## config.mk

```make
export PLATFORM = ihp-sg13g2
export DESIGN_NAME = snake_body_engine
export DESIGN_NICKNAME = d
export VERILOG_FILES = /design/src/rtl/snake_pkg.sv /design/src/rtl/snake_cell_match.sv /design/src/rtl/snake_body_engine.sv
export SDC_FILE = /design/constraint.sdc
export NUM_CORES = 2
export LEC_CHECK = 0
export BUFFER_PORTS_ARGS = -buffer_cell sg13g2_buf_2
export CAP_MARGIN = 20
export CORE_MARGIN = 25
export CORE_UTILIZATION = 36
export DETAILED_ROUTE_END_ITERATION = 6
export GPL_ROUTABILITY_DRIVEN = 0
export PLACE_DENSITY = 0.6
export SLEW_MARGIN = 20
export SYNTH_ARGS = -nofsm -noshare
export SYNTH_HDL_FRONTEND = slang
export SYNTH_SLANG_ARGS = --single-unit
```

## constraint.sdc

```tcl
create_clock -name clock -period 3.25 [get_ports clock]
set_input_delay 0 -clock clock [delete_from_list [all_inputs] [get_ports clock]]
set_output_delay 0 -clock clock [all_outputs]
set_load 0.01 [all_outputs]
```

## src/rtl/snake_pkg.sv

```systemverilog
`default_nettype none
// +--------------------------------------------------------------------------+
// | Module   : snake_pkg                                                      |
// | Purpose  : Shared types and helpers for the snake body engine: movement  |
// |            direction encoding, game state encoding and the reversal      |
// |            helper used to reject 180-degree turns.                       |
// | Revision : 1.0 - initial release                                         |
// +--------------------------------------------------------------------------+
package snake_pkg;

    // Direction encoding matches the 2-bit dir input from the control logic.
    typedef enum logic [1:0] {
        UP    = 2'd0,
        DOWN  = 2'd1,
        LEFT  = 2'd2,
        RIGHT = 2'd3
    } dir_t;

    typedef enum logic [1:0] {
        IDLE = 2'd0,
        RUN  = 2'd1,
        DEAD = 2'd2
    } state_t;

    // Direction pointing the opposite way; a request equal to this is a
    // reversal into the neck and is discarded.
    function automatic dir_t opposite(input dir_t d);
        case (d)
            UP:      return DOWN;
            DOWN:    return UP;
            LEFT:    return RIGHT;
            default: return LEFT;
        endcase
    endfunction

endpackage
`default_nettype wire

```

## src/rtl/snake_cell_match.sv

```systemverilog
`default_nettype none
// +--------------------------------------------------------------------------+
// | Module   : snake_cell_match                                               |
// | Purpose  : MAX_LEN parallel comparators between one grid cell and the    |
// |            stored body segments. Only segments with index < matchLen     |
// |            can match; stale entries beyond the body never hit.           |
// | Ports    : segX/segY  - segment coordinate arrays (index 0 = head)       |
// |            matchLen   - number of leading segments eligible to match     |
// |            cellX/cellY- cell under test                                  |
// |            hit        - some eligible segment equals the cell            |
// | Revision : 1.0 - initial release                                         |
// +--------------------------------------------------------------------------+
module snake_cell_match
    import snake_pkg::*;
#(
    parameter int MAX_LEN = 64,
    parameter int XW      = 6,
    parameter int YW      = 5,
    parameter int LW      = 7
) (
    input  logic [XW-1:0] segX [MAX_LEN],
    input  logic [YW-1:0] segY [MAX_LEN],
    input  logic [LW-1:0] matchLen,
    input  logic [XW-1:0] cellX,
    input  logic [YW-1:0] cellY,
    output logic          hit
);

    logic [MAX_LEN-1:0] w_match;

    generate
        for (genvar i = 0; i < MAX_LEN; i++) begin : g_cmp
            assign w_match[i] = (LW'(i) < matchLen) &&
                                (segX[i] == cellX) &&
                                (segY[i] == cellY);
        end
    endgenerate

    assign hit = |w_match;

endmodule
`default_nettype wire

```

## src/rtl/snake_body_engine.sv

```systemverilog
`default_nettype none
// +--------------------------------------------------------------------------+
// | Module   : snake_body_engine                                              |
// | Purpose  : Holds the snake body as a shift array of grid cells and       |
// |            advances it on each game tick. Handles growth, wall/wrap      |
// |            edges, self-collision, reversal rejection and a registered    |
// |            per-pixel body/head query for the video path.                 |
// | Ports    : clock, resetN            - clock, async active-low reset      |
// |            start, step, dir, grow   - game control                       |
// |            wallsOn                  - 1: edges kill, 0: edges wrap       |
// |            pixX, pixY               - pixel query coordinates            |
// |            bodyHit, headHit         - registered query result            |
// |            headX, headY, length     - body status                        |
// |            gameOver, running        - DEAD / RUN state flags             |
// | Revision : 1.0 - initial release                                         |
// +--------------------------------------------------------------------------+
module snake_body_engine
    import snake_pkg::*;
#(
    parameter int GRID_W    = 40,
    parameter int GRID_H    = 30,
    parameter int MAX_LEN   = 64,
    parameter int INIT_LEN  = 3,
    parameter int CELL_LOG2 = 4,
    parameter int PIX_W     = 10
) (
    input  logic                           clock,
    input  logic                           resetN,
    input  logic                           start,
    input  logic                           step,
    input  logic [1:0]                     dir,
    input  logic                           grow,
    input  logic                           wallsOn,
    input  logic [PIX_W-1:0]               pixX,
    input  logic [PIX_W-1:0]               pixY,
    output logic                           bodyHit,
    output logic                           headHit,
    output logic [$clog2(GRID_W)-1:0]      headX,
    output logic [$clog2(GRID_H)-1:0]      headY,
    output logic [$clog2(MAX_LEN+1)-1:0]   length,
    output logic                           gameOver,
    output logic                           running
);

    localparam int XW = $clog2(GRID_W);
    localparam int YW = $clog2(GRID_H);
    localparam int LW = $clog2(MAX_LEN + 1);

    localparam logic [XW-1:0] c_xMax   = XW'(GRID_W - 1);
    localparam logic [YW-1:0] c_yMax   = YW'(GRID_H - 1);
    localparam logic [LW-1:0] c_maxLen = LW'(MAX_LEN);

    // ------------------------------------------------------------------
    // State
    // ------------------------------------------------------------------
    state_t        r_state;
    state_t        w_stateNext;
    dir_t          r_curDir;
    logic [XW-1:0] r_segX [MAX_LEN];
    logic [YW-1:0] r_segY [MAX_LEN];
    logic [LW-1:0] r_length;
    logic [LW-1:0] r_pendGrow;

    // ------------------------------------------------------------------
    // Step evaluation
    // ------------------------------------------------------------------
    dir_t          w_dirReq;
    dir_t          w_dirRes;
    logic [XW-1:0] w_nextX;
    logic [YW-1:0] w_nextY;
    logic          w_wallHit;
    logic          w_grows;
    logic [LW-1:0] w_collLen;
    logic          w_selfHit;
    logic          w_doStep;
    logic          w_die;
    logic          w_advance;
    logic [LW-1:0] w_pendAfterStep;
    logic [LW-1:0] w_pendNext;

    assign w_dirReq = dir_t'(dir);
    assign w_dirRes = (w_dirReq == opposite(r_curDir)) ? r_curDir : w_dirReq;

    // Edges are compared explicitly so non-power-of-two grids wrap correctly.
    always_comb begin
        w_nextX   = r_segX[0];
        w_nextY   = r_segY[0];
        w_wallHit = 1'b0;
        case (w_dirRes)
            UP: begin
                if (r_segY[0] == '0) begin
                    w_wallHit = wallsOn;
                    w_nextY   = c_yMax;
                end else begin
                    w_nextY = r_segY[0] - 1'b1;
                end
            end
            DOWN: begin
                if (r_segY[0] == c_yMax) begin
                    w_wallHit = wallsOn;
                    w_nextY   = '0;
                end else begin
                    w_nextY = r_segY[0] + 1'b1;
                end
            end
            LEFT: begin
                if (r_segX[0] == '0) begin
                    w_wallHit = wallsOn;
                    w_nextX   = c_xMax;
                end else begin
                    w_nextX = r_segX[0] - 1'b1;
                end
            end
            default: begin
                if (r_segX[0] == c_xMax) begin
                    w_wallHit = wallsOn;
                    w_nextX   = '0;
                end else begin
                    w_nextX = r_segX[0] + 1'b1;
                end
            end
        endcase
    end

    assign w_grows = (r_pendGrow != '0) && (r_length < c_maxLen);

    // When not growing the tail cell is vacated this same step, so it is
    // left out of the collision set.
    assign w_collLen = (w_grows || (r_length == '0)) ? r_length : (r_length - 1'b1);

    snake_cell_match #(
        .MAX_LEN (MAX_LEN),
        .XW      (XW),
        .YW      (YW),
        .LW      (LW)
    ) u_collMatch (
        .segX     (r_segX),
        .segY     (r_segY),
        .matchLen (w_collLen),
        .cellX    (w_nextX),
        .cellY    (w_nextY),
        .hit      (w_selfHit)
    );

    // start has priority; a step in the same cycle is dropped.
    assign w_doStep  = step && !start && (r_state == RUN);
    assign w_die     = w_doStep && (w_wallHit || w_selfHit);
    assign w_advance = w_doStep && !w_die;

    // The step consumes the old pending count; a grow in the same cycle is
    // added afterwards and saturates at MAX_LEN.
    assign w_pendAfterStep = (w_advance && w_grows) ? (r_pendGrow - 1'b1) : r_pendGrow;
    assign w_pendNext      = (grow && (w_pendAfterStep < c_maxLen)) ?
                             (w_pendAfterStep + 1'b1) : w_pendAfterStep;

    // ------------------------------------------------------------------
    // FSM
    // ------------------------------------------------------------------
    always_ff @(posedge clock or negedge resetN) begin
        if (!resetN) begin
            r_state <= IDLE;
        end else begin
            r_state <= w_stateNext;
        end
    end

    always_comb begin
        w_stateNext = r_state;
        running     = 1'b0;
        gameOver    = 1'b0;
        case (r_state)
            RUN:     running  = 1'b1;
            DEAD:    gameOver = 1'b1;
            default: ;
        endcase
        if (start) begin
            w_stateNext = RUN;
        end else if (w_die) begin
            w_stateNext = DEAD;
        end
    end

    // ------------------------------------------------------------------
    // Body storage
    // ------------------------------------------------------------------
    always_ff @(posedge clock or negedge resetN) begin
        if (!resetN) begin
            for (int i = 0; i < MAX_LEN; i++) begin
                r_segX[i] <= '0;
                r_segY[i] <= '0;
            end
            r_length   <= '0;
            r_pendGrow <= '0;
            r_curDir   <= RIGHT;
        end else if (start) begin
            // Horizontal body extending left of the grid centre.
            for (int i = 0; i < MAX_LEN; i++) begin
                if (i < INIT_LEN) begin
                    r_segX[i] <= XW'(GRID_W / 2 - i);
                    r_segY[i] <= YW'(GRID_H / 2);
                end
            end
            r_length   <= LW'(INIT_LEN);
            r_pendGrow <= '0;
            r_curDir   <= RIGHT;
        end else begin
            if (r_state == RUN) begin
                r_pendGrow <= w_pendNext;
            end
            if (w_advance) begin
                for (int i = MAX_LEN - 1; i > 0; i--) begin
                    r_segX[i] <= r_segX[i-1];
                    r_segY[i] <= r_segY[i-1];
                end
                r_segX[0] <= w_nextX;
                r_segY[0] <= w_nextY;
                r_curDir  <= w_dirRes;
                if (w_grows) begin
                    r_length <= r_length + 1'b1;
                end
            end
        end
    end

    assign headX  = r_segX[0];
    assign headY  = r_segY[0];
    assign length = r_length;

    // ------------------------------------------------------------------
    // Pixel query
    // ------------------------------------------------------------------
    logic [PIX_W-1:0] w_qCellXFull;
    logic [PIX_W-1:0] w_qCellYFull;
    logic [XW-1:0]    w_qCellX;
    logic [YW-1:0]    w_qCellY;
    logic             w_qInGrid;
    logic             w_qBody;

    assign w_qCellXFull = pixX >> CELL_LOG2;
    assign w_qCellYFull = pixY >> CELL_LOG2;
    assign w_qInGrid    = (w_qCellXFull < PIX_W'(GRID_W)) && (w_qCellYFull < PIX_W'(GRID_H));
    assign w_qCellX     = w_qCellXFull[XW-1:0];
    assign w_qCellY     = w_qCellYFull[YW-1:0];

    snake_cell_match #(
        .MAX_LEN (MAX_LEN),
        .XW      (XW),
        .YW      (YW),
        .LW      (LW)
    ) u_queryMatch (
        .segX     (r_segX),
        .segY     (r_segY),
        .matchLen (r_length),
        .cellX    (w_qCellX),
        .cellY    (w_qCellY),
        .hit      (w_qBody)
    );

    always_ff @(posedge clock or negedge resetN) begin
        if (!resetN) begin
            bodyHit <= 1'b0;
            headHit <= 1'b0;
        end else begin
            bodyHit <= (r_state != IDLE) && w_qInGrid && w_qBody;
            headHit <= (r_state != IDLE) && w_qInGrid &&
                       (r_segX[0] == w_qCellX) && (r_segY[0] == w_qCellY);
        end
    end

endmodule
`default_nettype wire

```

==> results.md <==
- Status: finished with violations
- Failing checks: fanout limit, setup timing
- Max_cap viols: 0
- Pwr per Cell Area: 281 mW/mm^2
- Initial Util: 36.3%
- Core box area: 0.258 sq mm
- Crit end category: flop
- Fmax: 295 MHz
- DR vias: 39700
- Final antenna-violating net count: 0
- Metal4 wire length: 17800 microns
- Syn Inst Count: 5342
- Initial antenna violation count: 2
- Reg2Reg Setup Slack: -80 ps
- First-pass DRT Iterations: 5
- Sw power: 7.31 mW
- Syn Std Cell Area: 0.0935 sq mm
- Compound-Gate Fraction of Synth Area: 3.85%
- Total CTS buffers: 108
- Mean Syn Cell Area: 17.5 sq um
- Largest net degree at the start of global routing: 17
- Vias per std cell: 7.15
- Min Clock Period, post-route: 3390 ps
- Die area: 0.313 sq mm
- Total Wirelength: 258000 microns
- Max-fanout violation count: 1
- Number of primary I/O pins: 50
- CP arrival: 3640 ps
- Share of post-route cells with drive strength above 1: 14.3%
- Final Slew Violations: 0
- Diodes inserted: 0
- Worst-Skew Late Latency: 380 ps
- # setup viols final: 602
- First-pass GRT wire length: 356000 microns
- Yosys reg bits: 724
- Seq pwr share: 49.0%
- Mux share of post-synthesis cell area: 13.3%
- WHS: 195 ps
- CTS H-tree depth: 4
- Setup Skew: 20.9 ps
- Clock buffer depth: 3
- Main synth FF type: dfrbpq_1
- Main combinational cell family by area after synthesis: XOR/XNOR gates
- WP data required: 3500 ps
- First DRT Iteration DRCs: 3599
- Count of cell types in the netlist: 40
- Syn_nets: 5370
- Switching share of power: 25.0%
- Hold Fails Final Rpt: 0
- Cell row count: 134
- Hold Crit Class: in -> async
- Worst slew pin tran: 720 ps
- Max transition margin: 71.3%
- Drt wl/cell: 46.5 microns
- Worst Path Max Fanout: 8
- DRC viols: 0
- Root Buffer: buf_16
- Comb pwr share: 24.1%
- Overall routing resource usage: 10.3%
- VDD IR-drop max: 21.1 mV
- Metal3 Wirelength: 121000 microns
- Vert. Die Dim: 560 microns
- Setup ws final: -141 ps
- Period utilization: 104%
- Clock Pin Slew Worst Setup and Hold Paths: 30 ps
- Vias in the first global route: 39300
- Synthesis-to-finish area growth: 11.6%
- Leak: 10400 nW
- Die X: 560 microns
- Layout Cell Area excl Fill: 0.104 sq mm
- TritonCTS clock tree: done
- DP HPWL: 203000 microns
- Fin Setup TNS: -30350 ps
- Placement Setup Slack: -790 ps
- Startpoint type of the worst setup path: primary input
- CTS sink cnt: 724
- Grt total ovfl: 0
- Clock Power Share: 26.9%
- Seq/Total Area, Yosys: 37.9%
- Unrepaired setup endpoints after global routing: yes
- Tap cells: 0
- Metal2 wire length: 119000 microns
- DP Area: 0.0942 sq mm
- Buffers on Ports: 41
- Simple-gate portion of the synthesized area: 11.3%
- Count of nets after finishing: 5574
- Ys Warns: 1
- Kind of critical path: in -> reg
- Xor and xnor area share after synthesis: 21.6%
- Internal: 22.0 mW
Yosys cell counts (5+ instances only):
cell type | number | area (sq um)
a21o_1 | 35 | 445
a21oi_1 | 128 | 1160
a21oi_2 | 5 | 72.6
a221oi_1 | 26 | 377
a22oi_1 | 44 | 477
and2_1 | 27 | 245
and3_1 | 13 | 165
and4_1 | 29 | 421
buf_1 | 820 | 5950
buf_16 | 10 | 454
buf_2 | 69 | 626
buf_4 | 70 | 1020
buf_8 | 127 | 3000
dfrbpq_1 | 724 | 35500
inv_1 | 33 | 180
mux2_1 | 683 | 12400
nand2_1 | 92 | 668
nand2_2 | 7 | 76.2
nand2b_1 | 37 | 336
nand3_1 | 153 | 1390
nand3b_1 | 19 | 241
nand4_1 | 204 | 2220
nor2_1 | 84 | 610
nor2_2 | 9 | 98.0
nor2b_1 | 24 | 218
nor3_1 | 104 | 943
nor3_2 | 6 | 98.0
nor4_1 | 142 | 1550
nor4_2 | 7 | 152
o21ai_1 | 118 | 1070
or2_1 | 35 | 318
or3_1 | 41 | 521
or4_1 | 14 | 203
xnor2_1 | 910 | 13200
xor2_1 | 480 | 6970
area by class of cell:
class | instances | area, sq um
Clock buffer | 113 | 5130
Clock inverter | 1 | 10.9
Fill cell | 15300 | 153000
Inverter | 36 | 201
Multi-Input combinational cell | 3486 | 47300
Sequential cell | 724 | 35500
Timing Repair Buffer | 1190 | 16200
registers in the layout, indices dropped and copies added, names as in the netlist:
signal and flops:
r_pendGrow 7, r_segX 378, headY 5, r_curDir 2, length 7, bodyHit 1, r_segY 315, headHit 1
r_state 2, headX 6
worst paths after layout:
check	from	to	cells past startpoint
hold / removal	resetN	r_segX[261]	2
setup / recovery	dir[1]	r_pendGrow[0]	24
max in group asynchronous	resetN	r_segY[298]	6
hold reg to reg	r_state[1]	r_state[1]	2
setup reg to reg	headX[0]	r_pendGrow[0]	25
min in group clock	dir[0]	r_curDir[0]	6
cell families after synthesis:
kind of cell / count (synthesis)
DFF: 724
AOI/OAI and AO/OA: 356
buffers and inverters: 1132
and+or+nand+nor: 1057
muxes: 683
xor gates and xnor gates: 1390
power groups by stage:
stage / Clock, mW / Combinational (mW) / Sequential [mW]
6_report: 7.87 / 7.06 / 14.3
5_1_grt: 8.18 / 7.44 / 14.4
4_1_cts: 7.84 / 6.51 / 14.3
3_5_place_dp: 0 / 6.32 / 14.4
3_3_place_gp: 0 / 6.26 / 14.4
2_1_floorplan: 0 / 5.08 / 13.5
layout by cell type (no fill, tap or decap), drive strengths merged:
cell type and instances:
a21o 35, a21oi 133, a221oi 26, a22oi 44, and2 27, and3 17
and4 29, buf 1298, dfrbpq 724, dlygate4sd3 5, inv 37, mux2 683
nand2 99, nand2b 38, nand3 153, nand3b 19, nand4 204, nor2 93
nor2b 28, nor3 110, nor4 149, o21ai 118, or2 36, or3 41
or4 14, xnor2 910, xor2 480
metrics by stage:
stage | util, % | cells | power (mW)
after global routing | 40.5 | 5550 | 30.0
after CTS | 39.1 | 5484 | 28.7
after global placement | 36.5 | 5301 | 20.7
after detailed placement | 36.6 | 5304 | 20.7
final | 40.5 | 5550 | 29.3
after floorplan | - | 5342 | 18.5
per-layer routing:
layer	vias up	GRT usage [%]	part of all wire, %
Metal3	1845	17.5	47
Metal2	19200	23.4	46
Metal5	-	0.0528	0.36
Metal1	18500	-	-
Metal4	79	0.916	6.9
timing repair:
action	4_1_cts	5_1_grt
setup endpoints to repair	722	719
hold buffers	5	0
gates resized for setup	114	268
setup buffers	72	74
endpoints found under the hold margin	15	0
pin swaps	67	58
worst max-delay path, stage by stage:
cell,delay [ps]
dlygate4sd3_1,370
buf_2,160
buf_2,150
buf_8,100
buf_1,240
buf_1,250
buf_1,250
or3_1,160
a21oi_1,70
nand4_1,110
nor4_2,90
buf_2,90
a22oi_1,100
nand4_1,210
nor4_2,170
and4_2,250
buf_8,110
and2_2,150
buf_8,120
nand2_2,80
buf_8,100
mux2_1,120
a221oi_1,90
a21oi_1,80
(Power assumes the default switching activity.)
